Note: the PDK is modified. The flow below ran on IHP SG13G2 with a modified .lib file, in which the cells' delays, pin capacitances and power were randomly rescaled. The results are therefore not those of the original IHP SG13G2. The other PDK files (.lef, .gds, wire RC) are unchanged.

## config.mk

```make
export PLATFORM = ihp-sg13g2
export DESIGN_NAME = fifo_destino
export DESIGN_NICKNAME = d
export VERILOG_FILES = /design/src/rtl/fifo_destino.sv
export SDC_FILE = /design/constraint.sdc
export NUM_CORES = 1
export LEC_CHECK = 0
export BUFFER_PORTS_ARGS = -buffer_cell sg13g2_buf_1
export CORE_ASPECT_RATIO = 0.5
export CORE_MARGIN = 22
export CORE_UTILIZATION = 30
export DETAILED_ROUTE_END_ITERATION = 7
export LIB_FILES = /design/modified/sg13g2_stdcell_typ_1p20V_25C.lib
export SLEW_MARGIN = 25
export SYNTH_ARGS = -nofsm -noshare
export SYNTH_HDL_FRONTEND = slang
export SYNTH_SLANG_ARGS = --single-unit
```

## constraint.sdc

```tcl
create_clock -name clk -period 1.6 [get_ports clk]
set_input_delay 0.16 -clock clk [delete_from_list [all_inputs] [get_ports clk]]
set_output_delay 0.16 -clock clk [all_outputs]
set_load 0.01 [all_outputs]
```

## src/rtl/fifo_destino.sv

```systemverilog
// Destination FIFO: circular buffer between the routing stage and the downstream consumer.
// Latency: registered read, data_out/valid_out one cycle after an accepted pop.
// Backpressure: pause at occupancy >= UMBRAL_ALTO; push on full without pop is dropped.
//
// Optional build macro: FIFO_DESTINO_ERR_EN
//   defined   -> error is a sticky flag set by any rejected push or pop, cleared by reset
//   undefined -> error is tied low and no error logic exists
//
// Ports:
//   clk           sole clock, rising edge
//   reset         synchronous, active-high
//   push/data_in  write request and word from the routing stage
//   pop           read request from the consumer
//   data_out      registered read word (holds last value when no pop)
//   valid_out     data_out carries a word popped at the previous edge
//   full/empty    occupancy == DEPTH / occupancy == 0
//   pause         occupancy >= UMBRAL_ALTO (back-pressure upstream)
//   almost_empty  occupancy <= UMBRAL_BAJO
//   error         overflow/underflow flag (see macro above)
//
// DEPTH must be a power of two and at least 4: pointers wrap by natural
// binary overflow, and the count keeps one extra bit to represent DEPTH.
module fifo_destino #(
    parameter int DATA_W      = 6,
    parameter int DEPTH       = 8,
    parameter int UMBRAL_ALTO = 6,
    parameter int UMBRAL_BAJO = 1
) (
    input  logic              clk,
    input  logic              reset,
    input  logic              push,
    input  logic [DATA_W-1:0] data_in,
    input  logic              pop,
    output logic [DATA_W-1:0] data_out,
    output logic              valid_out,
    output logic              full,
    output logic              empty,
    output logic              pause,
    output logic              almost_empty,
    output logic              error
);

    localparam int AW = $clog2(DEPTH);
    localparam int CW = AW + 1;

    localparam logic [CW-1:0] L_DEPTH = CW'(DEPTH);
    localparam logic [CW-1:0] L_ALTO  = CW'(UMBRAL_ALTO);
    localparam logic [CW-1:0] L_BAJO  = CW'(UMBRAL_BAJO);

    // Storage and pointers
    logic [DATA_W-1:0] r_mem [DEPTH];
    logic [AW-1:0]     r_wr_ptr;
    logic [AW-1:0]     r_rd_ptr;
    logic [CW-1:0]     r_count;

    // Registered read port
    logic [DATA_W-1:0] r_data_out;
    logic              r_valid_out;

    // Decodes and handshake qualifiers
    logic w_full;
    logic w_empty;
    logic w_pop_acc;
    logic w_push_acc;

    // Status flags depend on the count register only, never on the same-cycle
    // request lines, so upstream sees a glitch-free registered decode.
    assign w_full  = (r_count == L_DEPTH);
    assign w_empty = (r_count == '0);

    assign w_pop_acc  = pop & ~w_empty;
    // A full FIFO can still take a word when a pop frees a slot on the same
    // edge; the pop reads the old rd_ptr slot, the push writes the wr_ptr slot,
    // and when full these are the same slot, read before overwrite.
    assign w_push_acc = push & (~w_full | w_pop_acc);

    // Memory: no reset needed, content is only ever read behind the count.
    always_ff @(posedge clk) begin
        if (!reset && w_push_acc) begin
            r_mem[r_wr_ptr] <= data_in;
        end
    end

    // Pointers and occupancy
    always_ff @(posedge clk) begin
        if (reset) begin
            r_wr_ptr <= '0;
            r_rd_ptr <= '0;
            r_count  <= '0;
        end else begin
            if (w_push_acc) begin
                r_wr_ptr <= r_wr_ptr + AW'(1);
            end
            if (w_pop_acc) begin
                r_rd_ptr <= r_rd_ptr + AW'(1);
            end
            case ({w_push_acc, w_pop_acc})
                2'b10:   r_count <= r_count + CW'(1);
                2'b01:   r_count <= r_count - CW'(1);
                default: r_count <= r_count;
            endcase
        end
    end

    // Read port: valid_out is a one-cycle pulse per accepted pop, data_out
    // keeps the last popped word between pops.
    always_ff @(posedge clk) begin
        if (reset) begin
            r_data_out  <= '0;
            r_valid_out <= 1'b0;
        end else begin
            r_valid_out <= w_pop_acc;
            if (w_pop_acc) begin
                r_data_out <= r_mem[r_rd_ptr];
            end
        end
    end

`ifdef FIFO_DESTINO_ERR_EN
    // Sticky overflow/underflow flag. A pop against an empty FIFO counts as
    // rejected even when a concurrent push is accepted.
    logic w_push_rej;
    logic w_pop_rej;
    logic r_error;

    assign w_push_rej = push & ~w_push_acc;
    assign w_pop_rej  = pop & w_empty;

    always_ff @(posedge clk) begin
        if (reset) begin
            r_error <= 1'b0;
        end else if (w_push_rej | w_pop_rej) begin
            r_error <= 1'b1;
        end
    end

    assign error = r_error;
`else
    assign error = 1'b0;
`endif

    assign data_out     = r_data_out;
    assign valid_out    = r_valid_out;
    assign full         = w_full;
    assign empty        = w_empty;
    assign pause        = (r_count >= L_ALTO);
    assign almost_empty = (r_count <= L_BAJO);

endmodule

```

## ihp-sg13g2_excerpts/config.mk

```make
# Excerpt of ihp-sg13g2/config.mk
# A value set with ?= is a default, which the design's own settings replace.
export DONT_USE_CELLS += \
sg13g2_lgcp_1 \
sg13g2_sighold \
sg13g2_slgcp_1 \
sg13g2_dfrbp_2
export MIN_ROUTING_LAYER    ?= Metal2
export MAX_ROUTING_LAYER    ?= Metal5
```

## ihp-sg13g2_excerpts/tech.lef

```lef
# Excerpt of ihp-sg13g2/lef/sg13g2_tech.lef
LAYER Metal1
  TYPE ROUTING ;
  DIRECTION HORIZONTAL ;
  PITCH 0.42 ;
  WIDTH 0.16 ;
END Metal1
LAYER Metal2
  TYPE ROUTING ;
  DIRECTION VERTICAL ;
  PITCH 0.48 ;
  WIDTH 0.20 ;
END Metal2
LAYER Metal3
  TYPE ROUTING ;
  DIRECTION HORIZONTAL ;
  PITCH 0.42 ;
  WIDTH 0.20 ;
END Metal3
LAYER Metal4
  TYPE ROUTING ;
  DIRECTION VERTICAL ;
  PITCH 0.48 ;
  WIDTH 0.20 ;
END Metal4
LAYER Metal5
  TYPE ROUTING ;
  DIRECTION HORIZONTAL ;
  PITCH 0.42 ;
  WIDTH 0.20 ;
END Metal5
# Excerpt of ihp-sg13g2/lef/sg13g2_stdcell.lef
SITE CoreSite
  CLASS CORE ;
  SIZE 0.48 BY 3.78 ;
END CoreSite
```

## ihp-sg13g2_excerpts/setRC.tcl

```tcl
# Excerpt of ihp-sg13g2/setRC.tcl
# kohm/um and pF/um, for estimates until the routed wires are extracted.
set_layer_rc -layer Metal2 -resistance 2.53519E-03 -capacitance 1.69121E-04
set_layer_rc -layer Metal3 -resistance 1.54329E-03 -capacitance 1.82832E-04
set_layer_rc -layer Metal4 -resistance 6.31424E-04 -capacitance 1.66454E-04
set_layer_rc -layer Metal5 -resistance 6.84051E-04 -capacitance 8.57431E-05
set_wire_rc -signal -resistance 2.07259E-03 -capacitance 1.73072E-04
set_wire_rc -clock -resistance 2.48603E-03 -capacitance 1.44812E-04
```

## ihp-sg13g2_excerpts/modified/cells.lib

```liberty
/* modified .lib (not the original values) */
/* Excerpt of the modified library that the flow read. It holds, for a selection of cell families,
   the type with the most total area after synthesis of run 1. It also covers part of the worst
   setup path after layout of run 1. Some of that path's arcs have their delay table, with only the
   index points near the path's slews and loads. Where several tables fit an arc's edges, the
   slowest sets its delay; tables that set no delay on this path are left out. The other tables are
   samples, cut to their first index points. Other cells, attributes and tables are omitted. */
/* /design/modified/sg13g2_stdcell_typ_1p20V_25C.lib (modified) */
library (sg13g2_stdcell_typ_1p20V_25C) {
  delay_model : table_lookup;
  capacitive_load_unit (1,pf);
  leakage_power_unit : "1pW";
  time_unit : "1ns";
  voltage_unit : "1V";
  input_threshold_pct_fall : 50;
  input_threshold_pct_rise : 50;
  nom_voltage : 1.2;
  output_threshold_pct_fall : 50;
  output_threshold_pct_rise : 50;
  slew_lower_threshold_pct_fall : 20;
  slew_lower_threshold_pct_rise : 20;
  slew_upper_threshold_pct_fall : 80;
  slew_upper_threshold_pct_rise : 80;
  power_lut_template (POWER_7x7ds1) {
    variable_1 : input_transition_time;
    variable_2 : total_output_net_capacitance;
  }
  lu_table_template (TIMING_DELAY_7x7ds1) {
    variable_1 : input_net_transition;
    variable_2 : total_output_net_capacitance;
  }
  power_lut_template (passive_POWER_7x1ds1) {
    variable_1 : input_transition_time;
  }
  cell (sg13g2_a21oi_1) {
    area : 9.072;
    cell_leakage_power : 73.2653;
    pin (Y) {
      direction : "output";
      function : "!((A1*A2)+B1)";
      timing () {
        related_pin : "A1";
        timing_sense : negative_unate;
        timing_type : combinational;
        cell_rise (TIMING_DELAY_7x7ds1) {
          index_1 ("0.0186, 0.0966");
          index_2 ("0.001, 0.0234");
          values ( \
            "0.0769327, 0.293073", \
            "0.119142, 0.346306" \
          );
        }
      }
      internal_power () {
        related_pin : "B1";
        rise_power (POWER_7x7ds1) {
          index_1 ("0.0186, 0.0966");
          index_2 ("0.001, 0.0234");
          values ( \
            "0.0024914, 0.00298849", \
            "0.00242536, 0.00271201" \
          );
        }
      }
    }
    pin (A1) {
      direction : "input";
      capacitance : 0.00217002;
    }
    pin (A2) {
      direction : "input";
      capacitance : 0.00219563;
    }
    pin (B1) {
      direction : "input";
      capacitance : 0.00207237;
    }
  }
  cell (sg13g2_and2_1) {
    area : 9.072;
    cell_leakage_power : 144.491;
    pin (X) {
      direction : "output";
      function : "(A*B)";
      timing () {
        related_pin : "A";
        timing_sense : positive_unate;
        timing_type : combinational;
        cell_rise (TIMING_DELAY_7x7ds1) {
          index_1 ("0.0186, 0.0966, 0.174");
          index_2 ("0.001, 0.0234");
          values ( \
            "0.0656345, 0.133731", \
            "0.0975023, 0.166563", \
            "0.118415, 0.188293" \
          );
        }
      }
    }
    pin (A) {
      direction : "input";
      capacitance : 0.0022883;
    }
    pin (B) {
      direction : "input";
      capacitance : 0.00228251;
    }
  }
  cell (sg13g2_buf_1) {
    area : 7.2576;
    cell_leakage_power : 58.468;
    pin (X) {
      direction : "output";
      function : "A";
      timing () {
        related_pin : "A";
        timing_sense : positive_unate;
        timing_type : combinational;
        cell_rise (TIMING_DELAY_7x7ds1) {
          index_1 ("0.0186, 0.0966");
          index_2 ("0.0234, 0.039, 0.0648");
          values ( \
            "0.113009, 0.155713, 0.226203", \
            "0.146243, 0.189017, 0.259396" \
          );
        }
      }
    }
    pin (A) {
      direction : "input";
      capacitance : 0.00196915;
    }
  }
  cell (sg13g2_dfrbpq_1) {
    area : 48.9888;
    cell_leakage_power : 433.939;
    pin (Q) {
      direction : "output";
      function : "IQ";
      timing () {
        related_pin : "CLK";
        timing_sense : non_unate;
        timing_type : rising_edge;
        cell_rise (TIMING_DELAY_7x7ds1) {
          index_1 ("0.0186, 0.0966");
          index_2 ("0.001, 0.0234");
          values ( \
            "0.231342, 0.327903", \
            "0.286947, 0.384359" \
          );
        }
      }
    }
    pin (CLK) {
      direction : "input";
      capacitance : 0.00274198;
      internal_power () {
        rise_power (passive_POWER_7x1ds1) {
          index_1 ("0.0186, 0.0966, 0.174");
          values ( \
            "0.00972118, 0.00938124, 0.00940447" \
          );
        }
      }
    }
    pin (D) {
      direction : "input";
      capacitance : 0.00140542;
    }
    pin (RESET_B) {
      direction : "input";
      capacitance : 0.00503579;
    }
    ff (IQ,IQN) {
      clear : "RESET_B'";
      clocked_on : "CLK";
      next_state : "D";
    }
  }
  cell (sg13g2_inv_1) {
    area : 5.4432;
    cell_leakage_power : 39.062;
    pin (Y) {
      direction : "output";
      function : "!(A)";
      timing () {
        related_pin : "A";
        timing_sense : negative_unate;
        timing_type : combinational;
        cell_rise (TIMING_DELAY_7x7ds1) {
          index_1 ("0.0186, 0.0966, 0.174");
          index_2 ("0.001, 0.0234, 0.039");
          values ( \
            "0.0176856, 0.0730113, 0.110198", \
            "0.0342567, 0.109546, 0.148214", \
            "0.042535, 0.138486, 0.181664" \
          );
        }
      }
    }
    pin (A) {
      direction : "input";
      capacitance : 0.00200722;
    }
  }
  cell (sg13g2_mux2_1) {
    area : 18.144;
    cell_leakage_power : 199.535;
    pin (X) {
      direction : "output";
      function : "(!S*A0)+(S*A1)";
      timing () {
        related_pin : "S";
        timing_sense : negative_unate;
        timing_type : combinational;
        when : "(A0 * !A1)";
        cell_rise (TIMING_DELAY_7x7ds1) {
          index_1 ("0.0186, 0.0966, 0.174");
          index_2 ("0.001, 0.0234");
          values ( \
            "0.100539, 0.160779", \
            "0.129511, 0.189842", \
            "0.147529, 0.207837" \
          );
        }
      }
      internal_power () {
        related_pin : "S";
        rise_power (POWER_7x7ds1) {
          index_1 ("0.0186, 0.0966, 0.174");
          index_2 ("0.001, 0.0234, 0.039");
          values ( \
            "0.00889523, 0.00926822, 0.00929517", \
            "0.00880572, 0.0091598, 0.00921703", \
            "0.00877515, 0.00905984, 0.0091202" \
          );
        }
      }
    }
    pin (A0) {
      direction : "input";
      capacitance : 0.00183516;
    }
    pin (A1) {
      direction : "input";
      capacitance : 0.00190384;
    }
    pin (S) {
      direction : "input";
      capacitance : 0.0033332;
    }
  }
  cell (sg13g2_nand2_1) {
    area : 7.2576;
    pin (Y) {
      direction : "output";
      function : "!(A*B)";
      timing () {
        related_pin : "A";
        timing_sense : negative_unate;
        timing_type : combinational;
        cell_fall (TIMING_DELAY_7x7ds1) {
          index_1 ("0.0966, 0.174");
          index_2 ("0.001, 0.0234");
          values ( \
            "0.0756916, 0.236807", \
            "0.094055, 0.287713" \
          );
        }
      }
    }
    pin (A) {
      direction : "input";
      capacitance : 0.00210673;
    }
    pin (B) {
      direction : "input";
      capacitance : 0.00217403;
    }
  }
  cell (sg13g2_nand3_1) {
    area : 9.072;
    cell_leakage_power : 53.1827;
    pin (Y) {
      direction : "output";
      function : "!(A*B*C)";
    }
    pin (A) {
      direction : "input";
      capacitance : 0.00210223;
    }
    pin (B) {
      direction : "input";
      capacitance : 0.00219693;
    }
    pin (C) {
      direction : "input";
      capacitance : 0.00217479;
    }
  }
  cell (sg13g2_nand4_1) {
    area : 10.8864;
    pin (Y) {
      direction : "output";
      function : "!(A*B*C*D)";
      timing () {
        related_pin : "D";
        timing_sense : negative_unate;
        timing_type : combinational;
        cell_fall (TIMING_DELAY_7x7ds1) {
          index_1 ("0.0186, 0.0966");
          index_2 ("0.001, 0.0234");
          values ( \
            "0.118628, 0.373073", \
            "0.155575, 0.414679" \
          );
        }
      }
    }
    pin (A) {
      direction : "input";
      capacitance : 0.00209585;
    }
    pin (B) {
      direction : "input";
      capacitance : 0.00219755;
    }
    pin (C) {
      direction : "input";
      capacitance : 0.00221122;
    }
    pin (D) {
      direction : "input";
      capacitance : 0.00218952;
    }
  }
  cell (sg13g2_nor2_1) {
    area : 7.2576;
    pin (Y) {
      direction : "output";
      function : "!(A+B)";
      timing () {
        related_pin : "B";
        timing_sense : negative_unate;
        timing_type : combinational;
        cell_rise (TIMING_DELAY_7x7ds1) {
          index_1 ("0.0186, 0.0966, 0.174");
          index_2 ("0.001, 0.0234, 0.039");
          values ( \
            "0.0450135, 0.213213, 0.327631", \
            "0.0740642, 0.258049, 0.372594", \
            "0.0897562, 0.30029, 0.41647" \
          );
        }
      }
    }
    pin (A) {
      direction : "input";
      capacitance : 0.00273661;
    }
    pin (B) {
      direction : "input";
      capacitance : 0.00262715;
    }
  }
  cell (sg13g2_nor4_2) {
    area : 21.7728;
    cell_leakage_power : 133.688;
    pin (Y) {
      direction : "output";
      function : "!(A+B+C+D)";
    }
    pin (A) {
      direction : "input";
      capacitance : 0.00518299;
    }
    pin (B) {
      direction : "input";
      capacitance : 0.00514544;
    }
    pin (C) {
      direction : "input";
      capacitance : 0.00510485;
    }
    pin (D) {
      direction : "input";
      capacitance : 0.00498057;
    }
  }
  cell (sg13g2_o21ai_1) {
    area : 9.072;
    cell_leakage_power : 87.3816;
    pin (Y) {
      direction : "output";
      function : "!((A1+A2)*B1)";
      timing () {
        related_pin : "A1";
        timing_sense : negative_unate;
        timing_type : combinational;
        cell_rise (TIMING_DELAY_7x7ds1) {
          index_1 ("0.0186, 0.0966, 0.174");
          index_2 ("0.001, 0.0234, 0.039");
          values ( \
            "0.0748625, 0.250462, 0.370702", \
            "0.10679, 0.286756, 0.407313", \
            "0.12755, 0.317817, 0.438815" \
          );
        }
      }
    }
    pin (A1) {
      direction : "input";
      capacitance : 0.00266352;
    }
    pin (A2) {
      direction : "input";
      capacitance : 0.00263907;
    }
    pin (B1) {
      direction : "input";
      capacitance : 0.00253561;
    }
  }
  cell (sg13g2_or4_2) {
    area : 16.3296;
    cell_leakage_power : 85.0425;
    pin (X) {
      direction : "output";
      function : "(A+B+C+D)";
      timing () {
        related_pin : "A";
        timing_sense : positive_unate;
        timing_type : combinational;
        cell_rise (TIMING_DELAY_7x7ds1) {
          index_1 ("0.0186, 0.0966");
          index_2 ("0.001, 0.0468");
          values ( \
            "0.0924807, 0.182471", \
            "0.146488, 0.236775" \
          );
        }
      }
    }
    pin (A) {
      direction : "input";
      capacitance : 0.00172051;
    }
    pin (B) {
      direction : "input";
      capacitance : 0.00167174;
    }
    pin (C) {
      direction : "input";
      capacitance : 0.00165055;
    }
    pin (D) {
      direction : "input";
      capacitance : 0.0015933;
    }
  }
  cell (sg13g2_tiehi) {
    area : 7.2576;
    cell_leakage_power : 43.5496;
    pin (L_HI) {
      direction : "output";
      function : "1";
    }
  }
  cell (sg13g2_xor2_1) {
    area : 14.5152;
    cell_leakage_power : 146.005;
    pin (X) {
      direction : "output";
      function : "(A^B)";
      timing () {
        related_pin : "A";
        timing_sense : non_unate;
        timing_type : combinational;
        cell_rise (TIMING_DELAY_7x7ds1) {
          index_1 ("0.0186, 0.0966");
          index_2 ("0.001, 0.0234");
          values ( \
            "0.0557899, 0.181134", \
            "0.0829726, 0.212579" \
          );
        }
      }
    }
    pin (A) {
      direction : "input";
      capacitance : 0.00557291;
    }
    pin (B) {
      direction : "input";
      capacitance : 0.00498154;
    }
  }
}
```

(results with the modified .lib)
Cells and area after synthesis of run 1, for the excerpt's cell types.
Instances and area: dfrbpq_1 (number 65, total area 3184.3 µm²); mux2_1 (number 49, total area 889.1 µm²); a21oi_1 (number 17, total area 154.2 µm²); o21ai_1 (number 13, total area 117.9 µm²); nor4_2 (number 5, total area 108.9 µm²); buf_1 (number 13, total area 94.3 µm²); nor2_1 (number 10, total area 72.6 µm²); nand3_1 (number 5, total area 45.4 µm²); nand2_1 (number 6, total area 43.5 µm²); xor2_1 (number 3, total area 43.5 µm²); and2_1 (number 4, total area 36.3 µm²); nand4_1 (number 3, total area 32.7 µm²); or4_2 (number 2, total area 32.7 µm²); inv_1 (number 5, total area 27.2 µm²); tiehi (number 1, total area 7.3 µm²); other types (15) (number 48, total area 836.4 µm²); all cells (number 249, total area 5726.2 µm²).

Slew, load and delay along the final worst setup path of run 1. Extracted parasitics: loads include the wires, and delays are computed at the effective capacitance, not at the whole load.

Kind: register to register. Launch clock arrival: 0.2676 ns.

Arc by arc: dfrbpq_1 (arc CLK -> Q, transitions rise -> rise, wire delay to the input 0.0000 ns, input slew 0.0252 ns, fanout 2, output load 0.0090 pF, arc delay 0.2706 ns); buf_1 (arc A -> X, transitions rise -> rise, wire delay to the input 0.0001 ns, input slew 0.0685 ns, fanout 6, output load 0.0263 pF, arc delay 0.1421 ns); nand2_1 (arc A -> Y, transitions rise -> fall, wire delay to the input 0.0002 ns, input slew 0.1111 ns, fanout 2, output load 0.0088 pF, arc delay 0.1371 ns); nor2_1 (arc B -> Y, transitions fall -> rise, wire delay to the input 0.0001 ns, input slew 0.1056 ns, fanout 1, output load 0.0034 pF, arc delay 0.0964 ns); nand4_1 (arc D -> Y, transitions rise -> fall, wire delay to the input 0.0000 ns, input slew 0.0790 ns, fanout 2, output load 0.0170 pF, arc delay 0.3318 ns); buf_1 (arc A -> X, transitions fall -> fall, wire delay to the input 0.0003 ns, input slew 0.3170 ns, fanout 4, output load 0.0265 pF, arc delay 0.1948 ns); mux2_1 (arc S -> X, transitions fall -> rise, wire delay to the input 0.0004 ns, input slew 0.0893 ns, fanout 1, output load 0.0043 pF, arc delay 0.1356 ns).

Arrival time: 1.5770 ns. Data required time: 1.6937 ns. Slack: 0.1167 ns.

(results with the modified .lib)
==> results of run 1 <==
[metrics by stage]
stage	instances	hold slack [ns]	util (%)
6_report	379	0.156	40.1
5_1_grt	379	0.150	40.1
4_1_cts	379	0.145	40.1
3_5_place_dp	347	0.388	34.9
3_3_place_gp	347	0.386	34.9
2_1_floorplan	313	0.297	-
[registers in the layout, indices dropped and copies added, names as in the netlist]
signal / count
r_mem: 48
data_out: 6
r_count: 4
r_rd_ptr: 3
r_wr_ptr: 3
valid_out: 1
[cells by family after synthesis]
logic type | synth area share (%)
XOR/XNOR | 1.01
other | 0.253
buffers and inverters | 3.20
AND/OR/NAND/NOR | 11.4
AO/OA/AOI/OAI | 5.01
flip-flops | 55.6
multiplexers | 23.5
[area by class of cell]
cell class,count,area share (%)
inverters,5,0.368
tie cells,66,6.48
repair buffers,52,5.21
multi-input cells,159,31.7
flip-flops and latches,65,43.1
clock buffers,32,13.1
[worst max-delay path by stage]
stage / from / endpoint / slack, ns / cells past startpoint
6_report: r_wr_ptr[0]$_SDFFE_PP0P_ / r_mem[7][1]$_DFFE_PP_ / 0.12 / 6
4_1_cts: r_count[3]$_SDFFE_PP0P_ / r_mem[4][1]$_DFFE_PP_ / 0.13 / 5
5_1_grt: r_count[0]$_SDFFE_PP0P_ / r_mem[4][1]$_DFFE_PP_ / 0.03 / 5
3_3_place_gp: r_count[0]$_SDFFE_PP0P_ / r_mem[4][0]$_DFFE_PP_ / 0.18 / 5
2_1_floorplan: r_count[0]$_SDFFE_PP0P_ / r_mem[6][0]$_DFFE_PP_ / 0.25 / 6
3_5_place_dp: r_count[0]$_SDFFE_PP0P_ / r_mem[4][1]$_DFFE_PP_ / 0.17 / 5
[cell usage in the layout, fill, tap and decap left out, drive strengths merged]
cell type and instances:
a21oi 17, a221oi 1, and2 4, and3 2, buf 84, dfrbpq 65, inv 5, mux2 49
mux4 12, nand2 6, nand2b 4, nand3 5, nand3b 1, nand4 3, nor2 10, nor2b 9
nor3 7, nor4 7, o21ai 13, or2 1, or3 2, or4 2, tiehi 65, tielo 1
xnor2 1, xor2 3
[power by group]
part | switching (µW) | internal (µW) | total [µW]
sequential | 51.4 | 2150 | 2200
clock | 585 | 2390 | 2970
combinational | 131 | 224 | 355
[routing by layer]
| layer | part of all wire, % | track usage [%] | vias up |
|---|---|---|---|
| Metal1 | - | - | 1145 |
| Metal2 | 54 | 9.85 | 961 |
| Metal3 | 46 | 6.65 | 11 |
| Metal4 | 0.25 | 0 | 0 |
| Metal5 | 0 | 0 | - |
==> out/results.ini, run 1 <==
[run_status]
run_status = finished with violations
violated_checks = fanout limit

[routing]
detail-route-antenna-nets = 0
dr.first_iter.drc_count = 114
detail_route.wl_per_cell_um = 25.0
route.vias.total = 2117
wl_um = 9490
post_drt_via_cell_ratio = 5.59
drt-metal2-wl_um = 5120
detail_route.drc_violations = 0
detailedRoute.firstPassIterationCount = 4
route.metal4.wl_um = 24
route.metal3.wl_um = 4340

[timing]
max-slew-margin-rel_pct = 83.0
fmaxAchievable_ghz = 0.674
finClkSkew_ns = 0.00549
tightest_slew_ns = 0.425
final_critical_path_setup_slack_ns = 0.117
final-max-slew-violation-count = 0
finalWorstPathRequiredPeriod_ns = 1.48
timing.final.crit_share_pct = 92.7
max_fanout_violation_count = 1
finalHoldViolations = 0
final-setup-viol-count = 0
timing.setup.tns_ns = 0
rsz0062_at_grt = false

[die]
initial_utilization_pct = 31.1
std_cell_rows = 25
floorplan.die.width_um = 239
ioPinCount = 22
tap_cells = 0
die-area_mm2 = 0.0339
fp.dieH_um = 142
design.core.area_mm2 = 0.0184

[yosys]
netlist_top_cells_area = dfrbpq_1, mux2_1, mux4_1
syn_avg_cell_area_um2 = 23.0
synth_cell_types = 30
synthDominantCellAreaShare_pct = 55.6
yosysTopAreaCell = dfrbpq_1
synthesis.area_mm2 = 0.00573
cells_after_synth = 249
ys_top_cells_by_count = dfrbpq_1, mux2_1, a21oi_1
yosysMostFrequentCell = dfrbpq_1
ys_seq_area_share_pct = 55.6
yosysWarnings = 1
dominantRegCellSynth = dfrbpq_1
synth-seq-cells = 65

[placement]
place_worst_setup_slack_ns = 0.168
hpwlAfterDp_um = 6870
global_placer_s_final_weighted_congestion = 0.470
io_buffer_count = 20
postPlaceCellArea_mm2 = 0.00642

[power]
post-layout-total-power_uw = 5530
power.ir.vdd_worst_v = 0.00718
power_per_cell_area_mw_per_mm2 = 749
leakagePower_uw = 0.553

[clock_tree]
postCtsResizedCells = 0
cts.clk_slew.worst_paths_ns = 0.03
clk-insertion-delay-late_ns = 0.27
h-tree-depth = 4
postCtsHoldBufs = 0
clockRootBuffer = buf_8
tritoncts = built
cts_setup_buffers = 0
tritoncts.num_buffers = 17
clk_path_buf_depth = 2
clock-sinks = 65

[critical_path]
critical-path-top-delay-family = simple AND/OR/NAND/NOR gates
r2r-start = r_wr_ptr[0]$_SDFFE_PP0P_
critical_path_cell_list = buf_1 -> nand2_1 -> nor2_1 -> nand4_1 -> buf_1 -> mux2_1
crit_fanout = 6
crit_path_arrival_time_ns = 1.58
reg2reg_setup_slack_ns = 0.12
critical-path-max-stage-delay_ns = 0.33
crit_path_start_kind = flip-flop
critical_path_class = flip-flop to flip-flop
path_buf_inv = 2
crit_path_top_delay_cell = nand4_1
worst_ep_required_time_ns = 1.69
rr_worst_depth = 6
timing.rr.end = r_mem[7][1]$_DFFE_PP_
setup.worst_path.end_class = flip-flop
path_common_cell = buf_1

[cells_and_area]
layout.area.seq_mm2 = 0.00318
syn2layout_area_growth_pct = 29.0
post_route_cells_drive_above_1_share_pct = 11.6
finalInstanceArea_mm2 = 0.00739
antenna-diode-count = 0
multi_input_comb_area_mm2 = 0.00234
number_of_nets_in_the_layout = 376
num-fill-cells = 1076

[worst_hold_path]
min_path_cells = 2
endpoint_worst_hold = r_mem[1][0]$_DFFE_PP_
min-delay-path-class = input port to flip-flop
min_from = data_in[0]

[grt]
first_global_vias = 2307
global_route_wire_length_before_repair_um = 15100
grt_start_max_net_pins = 17
grt_antenna_before_repair = 0
globalRoute.totalOverflow = 0
track_usage_pct = 4.02

[job]
maxCapViolations = 0

(Power assumes the default switching activity.)
==> run 2: changes to the inputs <==
--- a/config.mk
+++ b/config.mk
@@ -6,11 +6,15 @@
 export NUM_CORES = 1
 export LEC_CHECK = 0
 export BUFFER_PORTS_ARGS = -buffer_cell sg13g2_buf_1
+export CELL_PAD_IN_SITES_DETAIL_PLACEMENT = 1
+export CELL_PAD_IN_SITES_GLOBAL_PLACEMENT = 1
 export CORE_ASPECT_RATIO = 0.5
 export CORE_MARGIN = 22
-export CORE_UTILIZATION = 30
+export CORE_UTILIZATION = 51
 export DETAILED_ROUTE_END_ITERATION = 7
 export LIB_FILES = /design/modified/sg13g2_stdcell_typ_1p20V_25C.lib
+export PLACE_DENSITY_LB_ADDON = 0.1
+export SETUP_SLACK_MARGIN = 0.15
 export SLEW_MARGIN = 25
 export SYNTH_ARGS = -nofsm -noshare
 export SYNTH_HDL_FRONTEND = slang
(results with the modified .lib)
==> run 2 against run 1 <==
Effect of this change:
- the run still ends with fanout limit unresolved
- sequential power is essentially flat
- register-to-register slack gained 0.06 ns
- first-iteration DRC count shrank 11%
- routed wire length grew 24%
- total power grew 1.1%
==> out/results.ini, run 2 (same netlist as run 1, synthesis figures left out) <==
[run_status]
run_status = finished with violations
violated_checks = fanout limit

[grt]
grt_start_max_net_pins = 17
first_global_vias = 2499
globalRoute.totalOverflow = 0
track_usage_pct = 7.12
global_route_wire_length_before_repair_um = 17700
grt_antenna_before_repair = 0

[timing]
finalWorstPathRequiredPeriod_ns = 1.42
whs_ns = 0.153
finClkSkew_ns = 0.00527
timing.final.crit_share_pct = 89.0
max_fanout_violation_count = 1
final-setup-viol-count = 0
tightest_slew_ns = 0.267
finalHoldViolations = 0
rsz0062_at_grt = true
fmaxAchievable_ghz = 0.702
final_critical_path_setup_slack_ns = 0.175
max-slew-margin-rel_pct = 89.4
final-max-slew-violation-count = 0

[critical_path]
crit_path_arrival_time_ns = 1.51
crit_path_start_kind = flip-flop
rr_worst_depth = 5
worst_ep_required_time_ns = 1.69
critical-path-top-delay-family = simple AND/OR/NAND/NOR gates
crit_path_top_delay_cell = or4_2
critical-path-max-stage-delay_ns = 0.34
timing.rr.end = r_mem[6][3]$_DFFE_PP_
r2r-start = r_count[0]$_SDFFE_PP0P_
critical_path_cell_list = nand2b_2 -> or4_2 -> nand4_1 -> buf_2 -> mux2_1
critical_path_class = flip-flop to flip-flop
path_buf_inv = 1
reg2reg_setup_slack_ns = 0.18
setup.worst_path.end_class = flip-flop
crit_fanout = 6

[cells_and_area]
post_route_cells_drive_above_1_share_pct = 16.2
layout.area.seq_mm2 = 0.00319
most_common_library_cell_in_the_layout_ignoring_fill_and_taps = tiehi
registers.top_by_ff_count = r_mem
multi_input_comb_area_mm2 = 0.00236
layout.cells.most_common_list = tiehi, dfrbpq_1, buf_1, mux2_1
num-fill-cells = 596
layoutNonFillerInstCount = 394
finalInstanceArea_mm2 = 0.00757
antenna-diode-count = 0
largest_register_ff_count = 48
number_of_nets_in_the_layout = 391
syn2layout_area_growth_pct = 32.2

[power]
power.ir.vdd_worst_v = 0.00448
power_per_cell_area_mw_per_mm2 = 738
leakagePower_uw = 0.156
post-layout-total-power_uw = 5590

[placement]
placedCellCount = 340
hpwlAfterDp_um = 7540
place_worst_setup_slack_ns = -0.000227
global_placer_s_final_weighted_congestion = 0.472
io_buffer_count = 20
postPlaceCellArea_mm2 = 0.00637

[die]
design.core.area_mm2 = 0.0108
die-area_mm2 = 0.0231
fp.dieH_um = 119
ioPinCount = 22
initial_utilization_pct = 53.2
std_cell_rows = 19
floorplan.die.width_um = 194
tap_cells = 0

[clock_tree]
tritoncts.num_buffers = 17
clk_path_buf_depth = 2
tritoncts = built
postCtsHoldBufs = 0
cts.clk_slew.worst_paths_ns = 0.03
clock-sinks = 65
clk-insertion-delay-late_ns = 0.27
h-tree-depth = 4
clockRootBuffer = buf_8

[routing]
detail_route.drc_violations = 0
detail-route-antenna-nets = 0
dr.first_iter.drc_count = 101
wl_um = 11800
post_drt_via_cell_ratio = 5.85
route.vias.total = 2306
detailedRoute.firstPassIterationCount = 4
detail_route.wl_per_cell_um = 29.9

[worst_hold_path]
endpoint_worst_hold = r_mem[2][5]$_DFFE_PP_
min-delay-path-class = input port to flip-flop
min_from = data_in[5]
min_path_cells = 2

[job]
maxCapViolations = 0

run 2: worst register-to-register path, delay by kind of cell (launching register included):
kind / cells / stage delay (ns)
multiplexers: 1 / 0.18
buffers and inverters: 1 / 0.18
flip-flops: 1 / 0.25
AND/OR/NAND/NOR: 3 / 0.64
run 2: worst max path at each step:
stage,start,endpoint,slack [ns],cells after the start
4_1_cts,r_count[2]$_SDFFE_PP0P_,data_out[1]$_SDFFE_PP0P_,0.14,6
5_1_grt,r_count[0]$_SDFFE_PP0P_,r_mem[6][0]$_DFFE_PP_,0.10,5
6_report,r_count[0]$_SDFFE_PP0P_,r_mem[6][3]$_DFFE_PP_,0.18,5
2_1_floorplan,r_count[0]$_SDFFE_PP0P_,r_mem[6][0]$_DFFE_PP_,0.25,6
3_3_place_gp,r_wr_ptr[0]$_SDFFE_PP0P_,r_mem[0][4]$_DFFE_PP_,0.05,3
3_5_place_dp,r_wr_ptr[2]$_SDFFE_PP0P_,r_mem[0][3]$_DFFE_PP_,-0.0002,3
run 2: power breakdown:
group          total, µW  switching (µW)  internal (µW)
logic                378             149            229
registers           2210            63.9           2150
clock network       3000             607           2390
run 2: routing by layer:
layer | routed length (µm) | global-route usage [%] | up-vias
Metal5 | 0 | 0 | -
Metal4 | 344 | 0.256 | 0
Metal3 | 5140 | 11.2 | 38
Metal2 | 6290 | 17.8 | 1085
Metal1 | - | - | 1183
run 2: what timing repair did:
action | 4_1_cts | 5_1_grt
pin swaps | 6 | 6
setup buffers | 12 | 10
gates resized for setup | 6 | 14
endpoints found under the setup margin | 51 | 30
run 2: stage by stage:
| step | TNS [ns] | util (%) |
|---|---|---|
| finish | 0 | 70.4 |
| global route | 0 | 70.4 |
| CTS | 0 | 69.2 |
| detailed placement | -0.000227 | 59.2 |
| global placement | 0 | 59.2 |
| floorplan | 0 | - |
run 2: final cells by class:
type / count / area share [%]
Sequential cell: 65 / 42.2
Timing Repair Buffer: 67 / 7.19
Multi-Input combinational cell: 159 / 31.2
Tie cell: 66 / 6.33
Inverter: 5 / 0.360
Clock buffer: 32 / 12.8
==> run 3: changes to the inputs <==
--- a/config.mk
+++ b/config.mk
@@ -5,17 +5,19 @@
 export SDC_FILE = /design/constraint.sdc
 export NUM_CORES = 1
 export LEC_CHECK = 0
+export ABC_AREA = 1
 export BUFFER_PORTS_ARGS = -buffer_cell sg13g2_buf_1
 export CELL_PAD_IN_SITES_DETAIL_PLACEMENT = 1
 export CELL_PAD_IN_SITES_GLOBAL_PLACEMENT = 1
 export CORE_ASPECT_RATIO = 0.5
 export CORE_MARGIN = 22
-export CORE_UTILIZATION = 51
+export CORE_UTILIZATION = 47
 export DETAILED_ROUTE_END_ITERATION = 7
 export LIB_FILES = /design/modified/sg13g2_stdcell_typ_1p20V_25C.lib
 export PLACE_DENSITY_LB_ADDON = 0.1
 export SETUP_SLACK_MARGIN = 0.15
-export SLEW_MARGIN = 25
+export SKIP_CTS_REPAIR_TIMING = 1
+export SLEW_MARGIN = 10
 export SYNTH_ARGS = -nofsm -noshare
 export SYNTH_HDL_FRONTEND = slang
 export SYNTH_SLANG_ARGS = --single-unit
(results with the modified .lib)
==> run 3 against run 2 <==
Effect of this change:
- the flow finishes with violations (fanout limit, setup timing)
- core utilization increased by 0.37 points
- first-iteration DRC count grew to 2.5 times the previous value
- sequential power is 3% higher
- combinational power up 83%
- synthesized area up 2.5%
- global-route usage fell by 0.12 points
- final cell count up 41%
- via count rose by 40%
- critical path depth rose by 5
- cell area increased by 12%
- synthesized cell count increased by 55%
- critical endpoint is now r_mem[6][0]$_DFFE_PP_
- largest power group unchanged
- highest routed layer unchanged
==> out/results.ini, run 3 <==
[run_status]
run_status = finished with violations
violated_checks = fanout limit, setup timing

[cells_and_area]
post_route_cells_drive_above_1_share_pct = 27.3
most_common_library_cell_in_the_layout_ignoring_fill_and_taps = tiehi
largest_register_ff_count = 48
syn2layout_area_growth_pct = 43.9
antenna-diode-count = 0
registers.top_by_ff_count = r_mem
number_of_nets_in_the_layout = 554
finalInstanceArea_mm2 = 0.00844
layout.cells.most_common_list = tiehi, dfrbpq_1, buf_1, nand2_1, inv_1

[yosys]
synth_cell_types = 21
dominantRegCellSynth = dfrbpq_1
synthesis.area_mm2 = 0.00587
yosysTopAreaCell = dfrbpq_1
yosysWarnings = 1
cells_after_synth = 386
ys_seq_area_share_pct = 54.3
syn_avg_cell_area_um2 = 15.2
ys_top_cells_by_count = nand2_1, dfrbpq_1, inv_1, nor2_1, o21ai_1
synth-seq-cells = 65
synthDominantCellAreaShare_pct = 54.3
netlist_top_cells_area = dfrbpq_1, nand2_1, o21ai_1
yosysMostFrequentCell = nand2_1

[routing]
detailedRoute.firstPassIterationCount = 4
detail-route-antenna-nets = 0
route.vias.total = 3231
dr.first_iter.drc_count = 257
detail_route.drc_violations = 0
post_drt_via_cell_ratio = 5.80
detail_route.wl_per_cell_um = 29.2
wl_um = 16300

[timing]
max-slew-margin-rel_pct = 89.0
final-max-slew-violation-count = 0
fmaxAchievable_ghz = 0.586
finalHoldViolations = 0
final-setup-viol-count = 13
tightest_slew_ns = 0.275
finalWorstPathRequiredPeriod_ns = 1.71
timing.final.crit_share_pct = 107
finClkSkew_ns = 0.0116
max_fanout_violation_count = 1
rsz0062_at_grt = true
final_critical_path_setup_slack_ns = -0.106

[die]
ioPinCount = 22
die-area_mm2 = 0.0248
design.core.area_mm2 = 0.0119
tap_cells = 0
fp.dieH_um = 123
std_cell_rows = 20
floorplan.die.width_um = 202
initial_utilization_pct = 49.1

[clock_tree]
clk-insertion-delay-late_ns = 0.28
tritoncts = built
clk_path_buf_depth = 2
clockRootBuffer = buf_8
clock-sinks = 65
cts.clk_slew.worst_paths_ns = 0.03
tritoncts.num_buffers = 17
h-tree-depth = 4

[critical_path]
crit_fanout = 4
worst_ep_required_time_ns = 1.65
timing.rr.end = r_mem[6][0]$_DFFE_PP_
critical_path_cell_list = nor2_2 -> nand3_1 -> nand2_2 -> nor2_2 -> nand3_1 -> buf_2 -> nor2_2 -> buf_2 -> nor2_1 -> nor2_1
setup.worst_path.end_class = flip-flop
critical-path-max-stage-delay_ns = 0.31
crit_path_start_kind = flip-flop
rr_worst_depth = 10
r2r-start = r_count[0]$_SDFFE_PP0P_
crit_path_arrival_time_ns = 1.76
path_common_cell = nor2_2
crit_path_top_delay_cell = dfrbpq_2
reg2reg_setup_slack_ns = -0.11
critical_path_class = flip-flop to flip-flop

[power]
leakagePower_uw = 0.152
power.ir.vdd_worst_v = 0.00721
post-layout-total-power_uw = 5960
power_per_cell_area_mw_per_mm2 = 706

[placement]
place_worst_setup_slack_ns = -0.0396
io_buffer_count = 20
postPlaceCellArea_mm2 = 0.00657
hpwlAfterDp_um = 9330
global_placer_s_final_weighted_congestion = 0.509

[grt]
grt_antenna_before_repair = 0
track_usage_pct = 7.00
first_global_vias = 2978
global_route_wire_length_before_repair_um = 19700
grt_start_max_net_pins = 17
globalRoute.totalOverflow = 0

[worst_hold_path]
endpoint_worst_hold = r_mem[0][5]$_DFFE_PP_
min_path_cells = 2
min-delay-path-class = input port to flip-flop
min_from = data_in[5]

[job]
maxCapViolations = 0

[run 3: cell types whose count changed in the layout (fill, tap and decap cells not counted), sizes merged, moves of 4 or more]
| cell | delta |
|---|---|
| nand2 | +68 |
| nor2 | +50 |
| inv | +43 |
| mux2 | -35 |
| o21ai | +28 |
| buf | +20 |
| nor3 | +18 |
| nand3 | +13 |
| mux4 | -12 |
| a21oi | -8 |
| nor4 | -7 |
| nand2b | -4 |
[run 3: area by class of cell]
class | count | area (µm²)
inverter | 48 | 269
sequential | 65 | 3200
timing repair buffer | 87 | 958
fill | 753 | 3490
tie | 66 | 479
multi-input combinational | 259 | 2580
clock buffer | 32 | 967
[run 3: worst max path at each step]
stage,from,to,slack [ns]
2_1_floorplan,r_count[1]$_SDFFE_PP0P_,r_mem[2][0]$_DFFE_PP_,0.28
3_3_place_gp,r_count[1]$_SDFFE_PP0P_,r_mem[6][0]$_DFFE_PP_,0.1
3_5_place_dp,r_count[1]$_SDFFE_PP0P_,r_mem[6][3]$_DFFE_PP_,-0.04
4_1_cts,r_count[1]$_SDFFE_PP0P_,r_mem[6][4]$_DFFE_PP_,-0.17
5_1_grt,r_count[0]$_SDFFE_PP0P_,r_mem[6][0]$_DFFE_PP_,-0.17
6_report,r_count[0]$_SDFFE_PP0P_,r_mem[6][0]$_DFFE_PP_,-0.11
[run 3: per-layer routing]
metal   vias up  routed length, µm  track usage [%]
Metal1     1554                  -                -
Metal2     1559               8740             16.9
Metal3      118               6940             11.6
Metal4        0                594           0.0888
Metal5        -                  0                0
[run 3: logic make-up (layout without fill, tap and decap cells)]
kind of cell	after synthesis	count (layout)	share of synthesized area, %
AOI/OAI and AO/OA	50	50	7.73
xor gates and xnor gates	1	1	0.247
buffers and inverters	60	167	6.09
DFF	65	65	54.3
muxes	14	14	4.33
other	2	66	0.247
and+or+nand+nor	194	194	27.1
[run 3: per-stage QoR]
stage / util [%] / TNS (ns) / instances / hold WS (ns)
final: 70.7 / -0.498 / 557 / 0.226
after global routing: 70.7 / -1.90 / 557 / 0.205
after CTS: 63.1 / -1.26 / 515 / 0.186
after detailed placement: 55.0 / -0.122 / 483 / 0.386
after global placement: 55.0 / 0 / 483 / 0.380
after floorplan: - / 0 / 450 / 0.295
[run 3: where the power goes]
group | total [µW] | internal, µW | switching (µW)
sequential | 2270 | 2200 | 71.0
clock | 3000 | 2390 | 612
combinational | 692 | 323 | 369
[run 3: worst max-delay path: cells and delay by family, from the launching register on]
kind                   cells  cell delay (ns)
AND/OR/NAND/NOR            8             0.94
buffers and inverters      2             0.26
flip-flops                 1             0.31
